`config.mk`:
```
export PLATFORM = ihp-sg13g2
export DESIGN_NAME = bcd2bin
export DESIGN_NICKNAME = d
export VERILOG_FILES = /design/src/rtl/bcd2bin.sv
export SDC_FILE = /design/constraint.sdc
export NUM_CORES = 1
export LEC_CHECK = 0
export BUFFER_PORTS_ARGS = -buffer_cell sg13g2_buf_2
export CAP_MARGIN = 0
export CORE_ASPECT_RATIO = 0.8
export CORE_MARGIN = 20
export CORE_UTILIZATION = 55
export DETAILED_ROUTE_END_ITERATION = 7
export PLACE_DENSITY = 0.75
export SLEW_MARGIN = 10
export SYNTH_ARGS = -nofsm -noshare
export SYNTH_HDL_FRONTEND = slang
export SYNTH_SLANG_ARGS = --single-unit
```
`constraint.sdc`:
```
create_clock -name clk -period 3.95 [get_ports clk]
set_clock_uncertainty 0.2 [all_clocks]
set_input_delay 0 -clock clk [delete_from_list [all_inputs] [get_ports clk]]
set_output_delay 0 -clock clk [all_outputs]
set_load 0.01 [all_outputs]
```
`src/rtl/bcd2bin.sv`:
```
// Three-digit BCD to binary converter: one digit per cycle, accumulator = acc*10 + digit.
// Compile option BCD2BIN_SATURATE_EN: an overflowed result saturates to all ones instead of wrapping.
module bcd2bin #(
    parameter int BITS = 8
) (
    input  logic            clk,
    input  logic            rst,
    input  logic            start,
    input  logic [3:0]      din0,
    input  logic [3:0]      din1,
    input  logic [3:0]      din2,
    output logic [BITS-1:0] bin,
    output logic            ready,
    output logic            hiba
);

    localparam int AW = BITS + 4;

    typedef enum logic [1:0] {
        IDLE = 2'd0,
        CONV = 2'd1,
        DONE = 2'd2
    } state_t;

    state_t          state, state_next;
    logic [3:0]      dig2, dig1, dig0;
    logic [AW-1:0]   acc, acc_next;
    logic [1:0]      cnt;
    logic [3:0]      cur_digit;
    logic            bad_digit;
    logic            overflow;
    logic [BITS-1:0] res_bin;
    logic            res_hiba;

    // NOTE: sequential state uses non-blocking assignments so every register samples pre-edge values.
    always_ff @(posedge clk) begin
        if (rst) state <= IDLE;
        else     state <= state_next;
    end

    // NOTE: every always_comb output gets a default first, so no path leaves it unassigned (no latch).
    always_comb begin
        state_next = state;
        unique case (state)
            IDLE:    if (start) state_next = CONV;
            CONV:    if (cnt == 2'd2) state_next = DONE;
            DONE:    state_next = IDLE;
            default: state_next = IDLE;
        endcase
    end

    // Hundreds first, then tens, then ones; x10 built from two shifts.
    always_comb begin
        cur_digit = dig0;
        unique case (cnt)
            2'd0:    cur_digit = dig2;
            2'd1:    cur_digit = dig1;
            default: cur_digit = dig0;
        endcase
        acc_next  = (acc << 3) + (acc << 1) + AW'(cur_digit);
        bad_digit = (dig2 > 4'd9) || (dig1 > 4'd9) || (dig0 > 4'd9);
        overflow  = |acc_next[AW-1:BITS];
    end

    // An invalid digit wins over overflow in both builds.
    always_comb begin
        res_bin  = acc_next[BITS-1:0];
        res_hiba = 1'b0;
        if (bad_digit) begin
            res_bin  = '0;
            res_hiba = 1'b1;
        end else if (overflow) begin
            res_hiba = 1'b1;
`ifdef BCD2BIN_SATURATE_EN
            res_bin  = '1;
`else
            res_bin  = acc_next[BITS-1:0];
`endif
        end
    end

    // NOTE: the digit latches are only a few flops, so they are reset along with everything else.
    always_ff @(posedge clk) begin
        if (rst) begin
            dig2 <= '0;
            dig1 <= '0;
            dig0 <= '0;
            acc  <= '0;
            cnt  <= '0;
            bin  <= '0;
            hiba <= 1'b0;
        end else begin
            unique case (state)
                IDLE: begin
                    if (start) begin
                        dig2 <= din2;
                        dig1 <= din1;
                        dig0 <= din0;
                        acc  <= '0;
                        cnt  <= '0;
                    end
                end
                CONV: begin
                    acc <= acc_next;
                    cnt <= cnt + 2'd1;
                    if (cnt == 2'd2) begin
                        bin  <= res_bin;
                        hiba <= res_hiba;
                    end
                end
                default: ;
            endcase
        end
    end

    assign ready = (state == DONE);

endmodule

```
=== Word level (Yosys, flattened, before mapping) ===
Cells that the tools add are included.

* Input port bits: 15
* Logic and storage cells: 41
* Flip-flop bits (word level): 36

* Eq/ne operators: 6
* $lt $le $gt $ge: 3
* Add/subtract/negate cells: 3
* Multiplexer cells: 11
* Reduce and logical (&&, ||, !) cells: 10

{| class="wikitable"
|+ Operators with widths
! cell !! count
|-
| $pmux W11 S2 || 1
|-
| $add A12 B12 Y12 || 1
|-
| $add A12 B4 Y12 || 1
|-
| $gt A4 B4 Y1 const B || 3
|-
| $mux W11 || 1
|-
| $mux W8 || 1
|-
| $pmux W2 S2 || 2
|-
| $pmux W4 S2 || 1
|-
| $reduce_and A2 Y1 || 4
|-
| $mux W2 || 3
|-
| $eq A2 B1 Y1 const B || 2
|-
| $eq A2 B2 Y1 const B || 2
|-
| $logic_not A2 Y1 || 2
|-
| $ne A2 B2 Y1 const B || 2
|-
| $reduce_or A4 Y1 || 1
|-
| $add A2 B1 Y2 const B || 1
|-
| $logic_or A1 B1 Y1 || 2
|-
| $mux W1 || 2
|-
| $reduce_bool A2 Y1 || 1
|}

=== Longest topological paths before layout ===
Gate-level depths: netlist (run 1).

* Word-level depth: 6
* Mapped depth: 14
* Mapped depth without buffers: 12

=== Worst setup path before layout (run 1) ===
Ideal clock, no wire load.

* Path type: register to register
* From: register cnt[0]
* To: register hiba
* Setup time: 0.140 ns
* Period minus slack after synthesis: 2.316 ns
* Setup slack: 1.634 ns
* Path buffers: 1
* Arrival time: 1.976 ns
* Stages on the path, launching flop included: 14
* Path through: dfrbpq_1 -> buf_16 -> mux2_1 -> mux2_2 -> a22oi_1 -> nor3_2 -> a221oi_1 -> a22oi_1 -> nor3_2 -> a22oi_1 -> a21o_1 -> a21o_1 -> xnor2_1 -> a221oi_1

* Word-level cells in the longest chain between the ends: 6

{| class="wikitable"
|+ RTL lines
! item !! RTL line !! source
|-
| start, declared || 28 || <nowiki>logic [1:0] cnt;</nowiki>
|-
| start signal, assigned || 105 || <nowiki>cnt <= cnt + 2'd1;</nowiki>
|-
| $eq A2 B1 Y1 or $logic_not A2 Y1 (tied branches) || 55 || <nowiki>unique case (cnt)</nowiki>
|-
| $pmux W4 S2 || 55 ||
|-
| $add A12 B4 Y12 || 60 || <nowiki>acc_next = (acc << 3) + (acc << 1) + AW'(cur_digit);</nowiki>
|-
| $reduce_or A4 Y1 || 62 || <nowiki>overflow = |acc_next[AW-1:BITS];</nowiki>
|-
| $mux W1 || 72 || <nowiki>end else if (overflow) begin</nowiki>
|-
| $mux W1 || 69 || <nowiki>if (bad_digit) begin</nowiki>
|-
| end signal, assigned || 108 || <nowiki>hiba <= res_hiba;</nowiki>
|-
| end, declared || 14 || <nowiki>output logic hiba</nowiki>
|}

Several ways; a longest one is shown, not always the timed one.
A chain may end at the register's enable or synchronous reset.

=== Worst setup path in the final report (run 1) ===
Ends and elaborated chain as after synthesis.

==> results of run 1 <==
placed cells by master, fill, tap and decap left out, drive strengths merged:
cell         instances
a221oi               9
nand3b               3
nand4                1
mux2                 8
nor3                 8
xor2                 6
dlygate4sd3         14
or3                  2
or4                  2
a21o                 7
or2                  2
a21oi               32
nor2                31
xnor2               15
and4                 2
mux4                 1
nand2b               8
and3                 1
and2                 7
buf                 63
inv                 13
a22oi               23
nor2b                9
dfrbpq              36
o21ai               32
tiehi               36
nand3               10
nand2               53
nor4                 4
layout make-up:
| type | count | area [um2] |
|---|---|---|
| clock inverter | 4 | 21.77 |
| inverter | 9 | 52.62 |
| sequential | 36 | 1764 |
| fill | 433 | 2796 |
| multi-input combinational | 276 | 2769 |
| clock buffer | 9 | 130.6 |
| tie | 36 | 261.3 |
| timing repair buffer | 68 | 664.1 |
Yosys cell counts:
cell type / number / area share, %
a21o_1: 7 / 1.8
a21oi_1: 32 / 5.8
a221oi_1: 9 / 2.6
a22oi_1: 23 / 5.0
and2_1: 7 / 1.3
and3_1: 1 / 0.25
and4_1: 1 / 0.29
and4_2: 1 / 0.33
buf_1: 11 / 1.6
buf_16: 1 / 0.90
buf_2: 1 / 0.18
buf_4: 4 / 1.2
buf_8: 10 / 4.7
dfrbpq_1: 36 / 35
inv_1: 7 / 0.76
inv_2: 2 / 0.29
mux2_1: 3 / 1.1
mux2_2: 5 / 2.0
mux4_1: 1 / 0.76
nand2_1: 53 / 7.7
nand2b_1: 8 / 1.4
nand3_1: 10 / 1.8
nand3b_1: 3 / 0.76
nand4_1: 1 / 0.22
nor2_1: 31 / 4.5
nor2b_1: 9 / 1.6
nor3_1: 5 / 0.90
nor3_2: 3 / 0.98
nor4_1: 4 / 0.87
o21ai_1: 32 / 5.8
or2_1: 2 / 0.36
or3_1: 2 / 0.51
or4_1: 2 / 0.58
tiehi: 1 / 0.14
xnor2_1: 15 / 4.3
xor2_1: 6 / 1.7
power by group:
| part | total (W) | internal [W] | switching [W] |
|---|---|---|---|
| clock network | 0.000169 | 0.0000864 | 0.0000830 |
| registers | 0.000512 | 0.000505 | 0.00000654 |
| logic | 0.0000734 | 0.0000320 | 0.0000413 |
| total | 0.000755 | 0.000624 | 0.000131 |
worst reg2reg max path: stages, from the launching register on:
cell and delay (ps):
dfrbpq_1 200, buf_1 170, mux2_1 210, mux2_2 160
a22oi_1 270, nor3_2 140, a221oi_1 240, a22oi_1 150
nor3_2 210, a22oi_1 140, a21o_1 130, a21o_1 120
xnor2_1 110, a221oi_1 120
through the flow:
stage	area [um2]	total power (W)	hold slack, ps
3_3_place_gp	5282	0.0005796	-40.77
3_5_place_dp	5282	0.0005811	-35.45
2_1_floorplan	5274	0.0005685	-98.21
5_1_grt	5663	0.0007812	91.91
6_report	5663	0.0007547	92.50
4_1_cts	5663	0.0007563	88.52
per-layer routing:
metal   up-vias  wire (um)  share of wire [%]  GRT usage, %
Metal2     1189       4698                 50         16.44
Metal4        0        184                1.9             0
Metal1     1387          -                  -             -
Metal5        -          0                  0             0
Metal3       44       4583                 48         12.79
flip-flops by register name, summed over array words and instances, names as in the netlist:
signal	cells
dig2	4
state	2
hiba	1
acc	11
bin	8
dig0	4
cnt	2
dig1	4
cell families (layout without fill, tap and decap cells):
kind of cell	after synthesis	in the layout	synth area share (%)
mux	9	9	3.832
other cells	1	36	0.1446
flops	36	36	35.13
compound gates	103	103	20.91
simple gates	143	143	24.33
xor+xnor	21	21	6.073
buf+inv	36	90	9.579
how the worst max path moves through the flow:
stage                         to  slack, ps  cells past startpoint
2_1_floorplan  hiba$_SDFFE_PP0P_       1630                     13
5_1_grt        hiba$_SDFFE_PP0P_       1080                     13
6_report       hiba$_SDFFE_PP0P_       1240                     13
3_3_place_gp   hiba$_SDFFE_PP0P_       1430                     13
4_1_cts        hiba$_SDFFE_PP0P_       1300                     13
3_5_place_dp   hiba$_SDFFE_PP0P_       1320                     13
==> metrics.log, run 1 <==
INFO  metric detail_route.vias_per_cell = 5.982
INFO  metric detailedRoute.firstIterationViolations = 109
INFO  metric fp.coreArea = 0.008459 mm2
INFO  metric synth.ff_latch_count = 36
INFO  metric numPortBuffers = 24
INFO  metric globalRouteOverflowTotal = 0
INFO  metric slew_viol_final = 0
INFO  metric yosys.cell_types.count = 36
INFO  metric die_height = 125.5 um
INFO  metric tritoncts.num_buffers = 9
INFO  metric worst-path-max-fanout = 8
INFO  metric synth.avg_cell_area = 14.39 um2
INFO  metric setup_repair_after_global_routing_missed_its_margin = no
INFO  metric detail_route.wirelength = 9.466 mm
INFO  metric layout_setup_ws = 1241 ps
INFO  metric clk-insertion-delay-late = 220 ps
INFO  metric cts_hold_buf = 14
INFO  metric post_cts.resized_instances = 0
INFO  metric htree_num_levels = 3
INFO  metric tritoncts = done
INFO  metric max_stage_delay = 270 ps
INFO  metric dieArea = 0.01842 mm2
INFO  metric hpwlAfterDp = 7.460 mm
INFO  metric timing.critical_path.cells = buf_1 -> mux2_1 -> mux2_2 -> a22oi_1 -> nor3_2 -> a221oi_1 -> a22oi_1 -> nor3_2 -> a22oi_1 -> a21o_1 -> a21o_1 -> xnor2_1 -> a221oi_1
INFO  metric post_place_cells = 411
INFO  metric critical_path.startpoint_type = flip-flop
INFO  metric final_layout_size_suffix_gt1_share = 10.05%
INFO  metric reg2regPathDepth = 13
INFO  metric cells_after_synthesis = 349
INFO  metric actual_slew_at_the_worst_max_slew_pin = 365.4 ps
INFO  metric power.static_leakage = 200.0 nW
INFO  metric r2r_slack = 1240 ps
INFO  metric hold_path_startpoint = rst
INFO  metric min_path_cells = 3
INFO  metric arrival = 2590 ps
INFO  metric antenna_found_initial = 0
INFO  metric grt_max_degree = 9
INFO  metric post_detailed_route_count_of_antenna_violating_nets = 0
INFO  metric post_layout_minimum_cycle_time = 2709 ps
INFO  metric synth_warnings = 1
INFO  metric rows = 21
INFO  metric preCtsSetupSlack = 1322 ps
INFO  metric tapCellCount = 0
INFO  metric relSlewSlack = 85.43%
INFO  metric worst_ir_drop_vdd = 1.788 mV
INFO  metric fp.dieW = 146.8 um
INFO  metric wire_per_inst = 21.61 um
INFO  metric global_route.usage.total = 7.205%
INFO  metric number_of_global_route_vias_before_repair = 2,673
INFO  metric clkSlewWorstSetupHoldPaths = 40 ps
INFO  metric finish.utilization = 66.95%
INFO  metric drv_cap = 0
INFO  metric drv_fanout = 0
INFO  metric ctsRootBufferMaster = buf_4
INFO  metric cts_post_setup_buffers_inserted = 0
INFO  metric antenna-diode-count = 0
INFO  metric initial_core_util = 59.35%
INFO  metric num_vias = 2,620
INFO  metric critPathKind = reg -> reg
INFO  metric worstSetupEndpointType = flip-flop
INFO  metric clock_sink_count = 36
INFO  metric path_delay_family = compound AO/OA/AOI/OAI gates
INFO  metric setup_viol = 0
INFO  metric timing.critical_path.from = cnt[0]$_SDFFE_PP0P_
INFO  metric maxClockFrequency = 369.2 MHz
INFO  metric first_pass_iters = 4
INFO  metric tns = 0 ps
INFO  metric worstReg2RegStart = cnt[0]$_SDFFE_PP0P_
INFO  metric drc = 0
INFO  metric gp_congestion = 0.4988
INFO  metric cp_common_cell = a22oi_1
INFO  metric finalNonFillerCells = 438
INFO  metric rr_endpoint = hiba$_SDFFE_PP0P_
INFO  metric hold_class = in -> reg
INFO  metric cp.buffers_inverters = 1
INFO  metric finalCritPeriodShare = 68.58%
INFO  metric worst_ep_required_time = 3830 ps
INFO  metric synthToLayoutAreaGrowth = 12.79%
INFO  metric cts_buffer_depth = 2
INFO  metric synth-seq-area-share = 35.13%
INFO  metric layout.nets = 451
INFO  metric run_status = completed
INFO  metric pwr_density_cell = 133.3 mW/mm2
INFO  metric wire_length_of_the_first_global_routing_pass = 15.45 mm
INFO  metric ios = 25
INFO  metric finalHoldViolations = 0
INFO  metric mappedNetlistArea = 0.005020 mm2
INFO  metric worst_hold_path.endpoint = bin[2]$_SDFFE_PP0P_
INFO  metric critical_path.slowest_cell = a22oi_1
Note: power is estimated with default switching activity, not from simulation.
==> run 2: changes to the inputs <==
Clock period 3.95 ns to 2.8 ns, I/O delays scaled along.
==> run 2 against run 1 <==
Effect of this change:
- sequential cell count is the same
- global-route usage grew 0.57 points
- first-iteration DRC count rose by 28%
- wire length increased by 4.4%
- sequential power increased by 41%
- via count grew 4.0%
- non-clock buffer count is 9 higher
- power grew 43%
- utilization up 1.7 points
- clock-buffer cell count is the same
- largest cell class unchanged
- largest power group unchanged
- highest routed layer unchanged
==> metrics.log, run 2 (same netlist as run 1, synthesis figures left out) <==
INFO  metric power.share.clock = 22.5% (about the same)
INFO  metric worstSetupPathDepth = 12 (-1)
INFO  metric wire_per_inst = 22.10 um (+2.3%)
INFO  metric postLayoutCellArea = 0.005810 mm2 (+2.6%)
INFO  metric fin_total_pwr = 0.001077 W (+43%)
INFO  metric dieArea = 0.01842 mm2 (unchanged)
INFO  metric min_path_cells = 2 (-1)
INFO  metric commonest_cells_after_routing_fill_and_taps_aside = nand2_1 (53), dfrbpq_1 (36), tiehi (36)
INFO  metric layout_commonest_cell = nand2_1
INFO  metric rows = 21 (unchanged)
INFO  metric path_delay_family = compound AO/OA/AOI/OAI gates
INFO  metric register_with_the_most_flip_flops = acc
INFO  metric detailedRoute.firstIterationViolations = 139 (+28%)
INFO  metric clock_sink_count = 36 (unchanged)
INFO  metric wire_length_of_the_first_global_routing_pass = 16.60 mm (+7.5%)
INFO  metric timing.critical_path.cells = mux2_1 -> mux2_2 -> a22oi_1 -> nor3_2 -> a221oi_1 -> a22oi_1 -> nor3_2 -> a22oi_1 -> a21o_1 -> a21o_1 -> xnor2_1 -> a221oi_1
INFO  metric reg2regPathDepth = 12 (-1)
INFO  metric ctsRootBufferMaster = buf_4
INFO  metric internal_power = 0.0008869 W (+42%)
INFO  metric actual_slew_at_the_worst_max_slew_pin = 379.3 ps (+13.88 ps)
INFO  metric gp_congestion = 0.4974 (-0.28%)
INFO  metric hold_ws = 109.2 ps (+16.66 ps)
INFO  metric hpwlAfterDp = 7.301 mm (-2.1%)
INFO  metric slew_viol_final = 0 (unchanged)
INFO  metric layout_setup_ws = 223.6 ps (-1018 ps)
INFO  metric cts_post_setup_buffers_inserted = 0 (unchanged)
INFO  metric die_height = 125.5 um (unchanged)
INFO  metric num_vias = 2,726 (+4.0%)
INFO  metric combPwrFrac = 10.4% (+0.7 points)
INFO  metric cts_buffer_depth = 2 (unchanged)
INFO  metric max_stage_delay = 280 ps (about the same)
INFO  metric power.static_leakage = 196.8 nW (-1.6%)
INFO  metric critPathKind = reg -> reg
INFO  metric htree_num_levels = 3 (unchanged)
INFO  metric maxClockFrequency = 388.1 MHz (+5.1%)
INFO  metric clkSlewWorstSetupHoldPaths = 40 ps (about the same)
INFO  metric hold_class = reg -> reg
INFO  metric drv_cap = 0 (unchanged)
INFO  metric grt_max_degree = 9 (unchanged)
INFO  metric tns = 0 ps (unchanged)
INFO  metric layout.nets = 460 (+2.0%)
INFO  metric post_detailed_route_count_of_antenna_violating_nets = 0 (unchanged)
INFO  metric wl_metal2 = 4.841 mm (+3.0%)
INFO  metric detail_route.vias_per_cell = 6.098 (+2.0%)
INFO  metric clk-insertion-delay-late = 230 ps (about the same)
INFO  metric tapCellCount = 0 (unchanged)
INFO  metric detail_route.wirelength = 9.878 mm (+4.4%)
INFO  metric numPortBuffers = 24 (unchanged)
INFO  metric arrival = 2470 ps (-120 ps)
INFO  metric power_frac_seq = 67.1% (-0.7 points)
INFO  metric worst-path-max-fanout = 7 (-1)
INFO  metric finalCritPeriodShare = 92.02% (+23 points)
INFO  metric preCtsSetupSlack = 285.7 ps (-1036 ps)
INFO  metric worst_ir_drop_vdd = 2.121 mV (+19%)
INFO  metric detailed_place.area = 0.005282 mm2 (unchanged)
INFO  metric antenna_found_initial = 0 (unchanged)
INFO  metric global_route.usage.total = 7.771% (+0.57 points)
INFO  metric finalHoldViolations = 0 (unchanged)
INFO  metric wl_metal4 = 357 um (+94%)
INFO  metric switching_share_of_power = 17.66% (+0.33 points)
INFO  metric setup_viol = 0 (unchanged)
INFO  metric tritoncts.num_buffers = 9 (unchanged)
INFO  metric pwr_density_cell = 185.5 mW/mm2 (+39%)
INFO  metric critical_path.startpoint_type = flip-flop
INFO  metric critical_path.slowest_cell = a221oi_1
INFO  metric largest_reg_flops = 11 (unchanged)
INFO  metric tritoncts = done
INFO  metric antenna-diode-count = 0 (unchanged)
INFO  metric worstSetupEndpointType = flip-flop
INFO  metric setup_repair_after_global_routing_missed_its_margin = no
INFO  metric run_status = completed
INFO  metric worst_ep_required_time = 2690 ps (-1140 ps)
INFO  metric cp.buffers_inverters = 0 (-1)
INFO  metric first_pass_iters = 5 (+1)
INFO  metric synthToLayoutAreaGrowth = 15.72%
INFO  metric post_layout_minimum_cycle_time = 2576 ps (-132.4 ps)
INFO  metric metal3RoutedLength = 4.680 mm (+2.1%)
INFO  metric ios = 25 (unchanged)
INFO  metric final_layout_size_suffix_gt1_share = 9.843% (-0.20 points)
INFO  metric cp_common_cell = a22oi_1
INFO  metric drv_fanout = 0 (unchanged)
INFO  metric fp.coreArea = 0.008459 mm2 (unchanged)
INFO  metric relSlewSlack = 84.87% (-0.55 points)
INFO  metric number_of_global_route_vias_before_repair = 2,838 (+6.2%)
INFO  metric drc = 0 (unchanged)
INFO  metric globalRouteOverflowTotal = 0 (unchanged)
INFO  metric largest_registers = acc x11, bin x8
INFO  metric power.net_switching = 0.0001903 W (+45%)
INFO  metric initial_core_util = 59.35% (unchanged)
INFO  metric fp.dieW = 146.8 um (unchanged)
run 2: cell count changes in the layout (fill, tap and decap cells not counted), sizes merged:
cell | previous run | this run
dlygate4sd3 | 14 | 23
run 2: tightest hold or removal path, delay by kind of cell (launching register included):
kind,cells,cell delay (ps)
AOI/OAI and AO/OA,1,50
and+or+nand+nor,1,50
DFF,1,180
run 2: worst paths after layout:
path                  startpoint                  end  slack [ps]
max reg2reg  cnt[0]$_SDFFE_PP0P_    hiba$_SDFFE_PP0P_         220
min reg2reg  acc[9]$_SDFFE_PP0P_  acc[9]$_SDFFE_PP0P_         110
min          acc[9]$_SDFFE_PP0P_  acc[9]$_SDFFE_PP0P_         110
max          cnt[0]$_SDFFE_PP0P_    hiba$_SDFFE_PP0P_         220
run 2: cell type report:
class	count	area, um2
timing repair buffer	77	811.0
clock buffer	9	130.6
fill	418	2649
tie	36	261.3
multi-input combinational	276	2769
inverter	9	52.62
clock inverter	4	21.77
sequential	36	1764
run 2: through the flow:
step           utilization (%)  std cells
3_5_place_dp             62.44        411
6_report                 68.68        447
4_1_cts                  68.68        447
3_3_place_gp             62.44        411
2_1_floorplan                -        384
5_1_grt                  68.68        447
run 2: power groups by stage:
stage               Clock [W]  Combinational (W)  Sequential (W)
floorplan                   0          0.0000757        0.000726
global placement            0          0.0000864        0.000730
detailed placement          0          0.0000882        0.000731
CTS                  0.000245           0.000108        0.000723
global route         0.000266           0.000124        0.000724
finish               0.000243           0.000112        0.000723
run 2: repair_timing:
item	4_1_cts	5_1_grt
endpoints found under the setup margin	0	0
hold buffers	23	0
resized for setup	0	0
endpoints found under the hold margin	29	0
run 2: routing by layer:
layer | up-vias | share of wire (%) | global-route usage, %
Metal1 | 1412 | - | -
Metal2 | 1237 | 49 | 18.71
Metal3 | 77 | 47 | 13.06
Metal4 | 0 | 3.6 | 0
Metal5 | - | 0 | 0
==> run 3: changes to the inputs <==
Settings changed: CORE_MARGIN 20 to not set.
==> run 3 against run 2 <==
Effect of this change:
- register-to-register slack is essentially flat
- largest power group unchanged
- critical path depth stayed put
- non-clock buffer count unchanged
- via count shrank 2.1%
- sequential cell count is the same
- clock-buffer cell count unchanged
- hold slack got worse by 16 ps
- clock power about the same
- first-iteration DRC count shrank 0.72%
- worst setup slack improved by 11 ps
- highest routed layer unchanged
- final cell count stayed put
==> metrics.log, run 3 (same netlist as run 1, synthesis figures left out) <==
INFO  metric actual_slew_at_the_worst_max_slew_pin = 368.8 ps (-10.52 ps)
INFO  metric postLayoutCellArea = 0.005801 mm2 (-0.16%)
INFO  metric initial_core_util = 56.65% (-2.7 points)
INFO  metric tritoncts.num_buffers = 9 (unchanged)
INFO  metric setup_viol = 0 (unchanged)
INFO  metric worst_ep_required_time = 2700 ps (about the same)
INFO  metric dieArea = 0.01708 mm2 (-7.3%)
INFO  metric arrival = 2460 ps (about the same)
INFO  metric cts_buffer_depth = 2 (unchanged)
INFO  metric numPortBuffers = 24 (unchanged)
INFO  metric register_with_the_most_flip_flops = acc
INFO  metric drv_fanout = 0 (unchanged)
INFO  metric global_route.usage.total = 8.164% (+0.39 points)
INFO  metric regArea = 0.001764 mm2 (unchanged)
INFO  metric layout_setup_ws = 234.5 ps (+10.94 ps)
INFO  metric hpwlAfterDp = 7.307 mm (about the same)
INFO  metric finalNonFillerCells = 447 (unchanged)
INFO  metric final.fill_count = 474 (+13%)
INFO  metric post_layout_minimum_cycle_time = 2566 ps (-10.93 ps)
INFO  metric htree_num_levels = 3 (unchanged)
INFO  metric preCtsSetupSlack = 306.9 ps (+21.19 ps)
INFO  metric synthToLayoutAreaGrowth = 15.54%
INFO  metric die_height = 120.5 um (-4.0%)
INFO  metric tapCellCount = 0 (unchanged)
INFO  metric maxClockFrequency = 389.8 MHz (+0.43%)
INFO  metric detail_route.wirelength = 9.699 mm (-1.8%)
INFO  metric finalHoldViolations = 0 (unchanged)
INFO  metric multi_input_area = 0.002769 mm2 (unchanged)
INFO  metric number_of_global_route_vias_before_repair = 2,768 (-2.5%)
INFO  metric antenna-diode-count = 0 (unchanged)
INFO  metric fp.coreArea = 0.008862 mm2 (+4.8%)
INFO  metric critPathKind = reg -> reg
INFO  metric wire_length_of_the_first_global_routing_pass = 15.96 mm (-3.9%)
INFO  metric finalCritPeriodShare = 91.63% (-0.39 points)
INFO  metric cts_post_setup_buffers_inserted = 0 (unchanged)
INFO  metric fin_total_pwr = 0.001077 W (about the same)
INFO  metric worst-path-max-fanout = 7 (unchanged)
INFO  metric detail_route.vias_per_cell = 5.973 (-2.1%)
INFO  metric largest_registers = acc x11, bin x8
INFO  metric first_pass_iters = 4 (-1)
INFO  metric slew_viol_final = 0 (unchanged)
INFO  metric tritoncts = done
INFO  metric cts_hold_buf = 22 (-4.3%)
INFO  metric critical_path.slowest_cell = a22oi_1
INFO  metric antenna_found_initial = 0 (unchanged)
INFO  metric post_detailed_route_count_of_antenna_violating_nets = 0 (unchanged)
INFO  metric largest_reg_flops = 11 (unchanged)
INFO  metric globalRouteOverflowTotal = 0 (unchanged)
INFO  metric hold_class = in -> reg
INFO  metric worst_ir_drop_vdd = 3.472 mV (+64%)
INFO  metric max_stage_delay = 270 ps (about the same)
INFO  metric timing.critical_path.cells = mux2_1 -> mux2_2 -> a22oi_1 -> nor3_2 -> nor3_1 -> o21ai_1 -> nor2_1 -> a21oi_1 -> a221oi_1 -> mux2_2 -> nor4_1 -> a221oi_1
INFO  metric layout.nets = 460 (unchanged)
INFO  metric tns = 0 ps (unchanged)
INFO  metric detailedRoute.firstIterationViolations = 138 (-0.72%)
INFO  metric path_delay_family = compound AO/OA/AOI/OAI gates
INFO  metric final_layout_size_suffix_gt1_share = 9.843% (unchanged)
INFO  metric clock_sink_count = 36 (unchanged)
INFO  metric post_cts.resized_instances = 0 (unchanged)
INFO  metric commonest_cells_after_routing_fill_and_taps_aside = nand2_1 (53), dfrbpq_1 (36), tiehi (36)
INFO  metric relSlewSlack = 85.29% (+0.42 points)
INFO  metric setup_repair_after_global_routing_missed_its_margin = no
INFO  metric critical_path.startpoint_type = flip-flop
INFO  metric layout_commonest_cell = nand2_1
INFO  metric ctsRootBufferMaster = buf_4
INFO  metric rows = 22 (+4.8%)
INFO  metric fp.dieW = 141.8 um (-3.4%)
INFO  metric gp_congestion = 0.4898 (-1.5%)
INFO  metric post_place_cells = 412 (+0.24%)
INFO  metric wire_per_inst = 21.70 um (-1.8%)
INFO  metric pwr_density_cell = 185.6 mW/mm2 (about the same)
INFO  metric cp.buffers_inverters = 0 (unchanged)
INFO  metric grt_max_degree = 9 (unchanged)
INFO  metric power.static_leakage = 215.9 nW (+9.7%)
INFO  metric run_status = completed
INFO  metric clk-insertion-delay-late = 220 ps (about the same)
INFO  metric drc = 0 (unchanged)
INFO  metric detailed_place.area = 0.005289 mm2 (+0.14%)
INFO  metric ios = 25 (unchanged)
INFO  metric drv_cap = 0 (unchanged)
INFO  metric num_vias = 2,670 (-2.1%)
INFO  metric worstSetupEndpointType = flip-flop
INFO  metric clkSlewWorstSetupHoldPaths = 40 ps (about the same)
-- run 3: cell types whose count changed in the layout (fill, tap and decap cells not counted), sizes merged --
cell and change:
buf +1, dlygate4sd3 -1
-- run 3: final cells by class --
class / count / area share (%)
clock buffer: 9 / 2.252
clock inverter: 4 / 0.3754
inverter: 9 / 0.9071
multi-input combinational: 276 / 47.73
sequential: 36 / 30.40
tie: 36 / 4.504
timing repair buffer: 77 / 13.83
-- run 3: stage by stage --
step	hold WS [ps]	util, %
after floorplan	-98.21	-
after global placement	-36.65	59.68
after detailed placement	-36.73	59.68
after CTS	82.95	65.46
after global routing	98.04	65.46
final	93.58	65.46
-- run 3: per-layer routing --
metal / global-route usage, % / routed length (um) / part of all wire (%)
Metal2: 19.46 / 4864 / 50
Metal4: 0 / 284 / 2.9
Metal3: 13.83 / 4551 / 47
Metal5: 0 / 0 / 0
-- run 3: report_power, final --
part	switching [W]	internal (W)
Combinational	0.0000585	0.0000516
Sequential	0.0000101	0.000713
Clock	0.000121	0.000122
Total	0.000190	0.000886
-- run 3: worst reg2reg max path, stage by stage, from the launching register on --
cell and delay [ps]:
dfrbpq_1 230, mux2_1 190, mux2_2 150, a22oi_1 270, nor3_2 150, nor3_1 180
o21ai_1 180, nor2_1 160, a21oi_1 100, a221oi_1 180, mux2_2 230, nor4_1 130
a221oi_1 100
-- run 3: path summary, 6_finish.rpt --
| path | start | end | slack (ps) | cells past startpoint |
|---|---|---|---|---|
| max | cnt[0]$_SDFFE_PP0P_ | hiba$_SDFFE_PP0P_ | 230 | 12 |
| min | rst | bin[3]$_SDFFE_PP0P_ | 90 | 3 |
| max reg2reg | cnt[0]$_SDFFE_PP0P_ | hiba$_SDFFE_PP0P_ | 230 | 12 |
| min reg2reg | bin[1]$_SDFFE_PP0P_ | bin[1]$_SDFFE_PP0P_ | 110 | 2 |
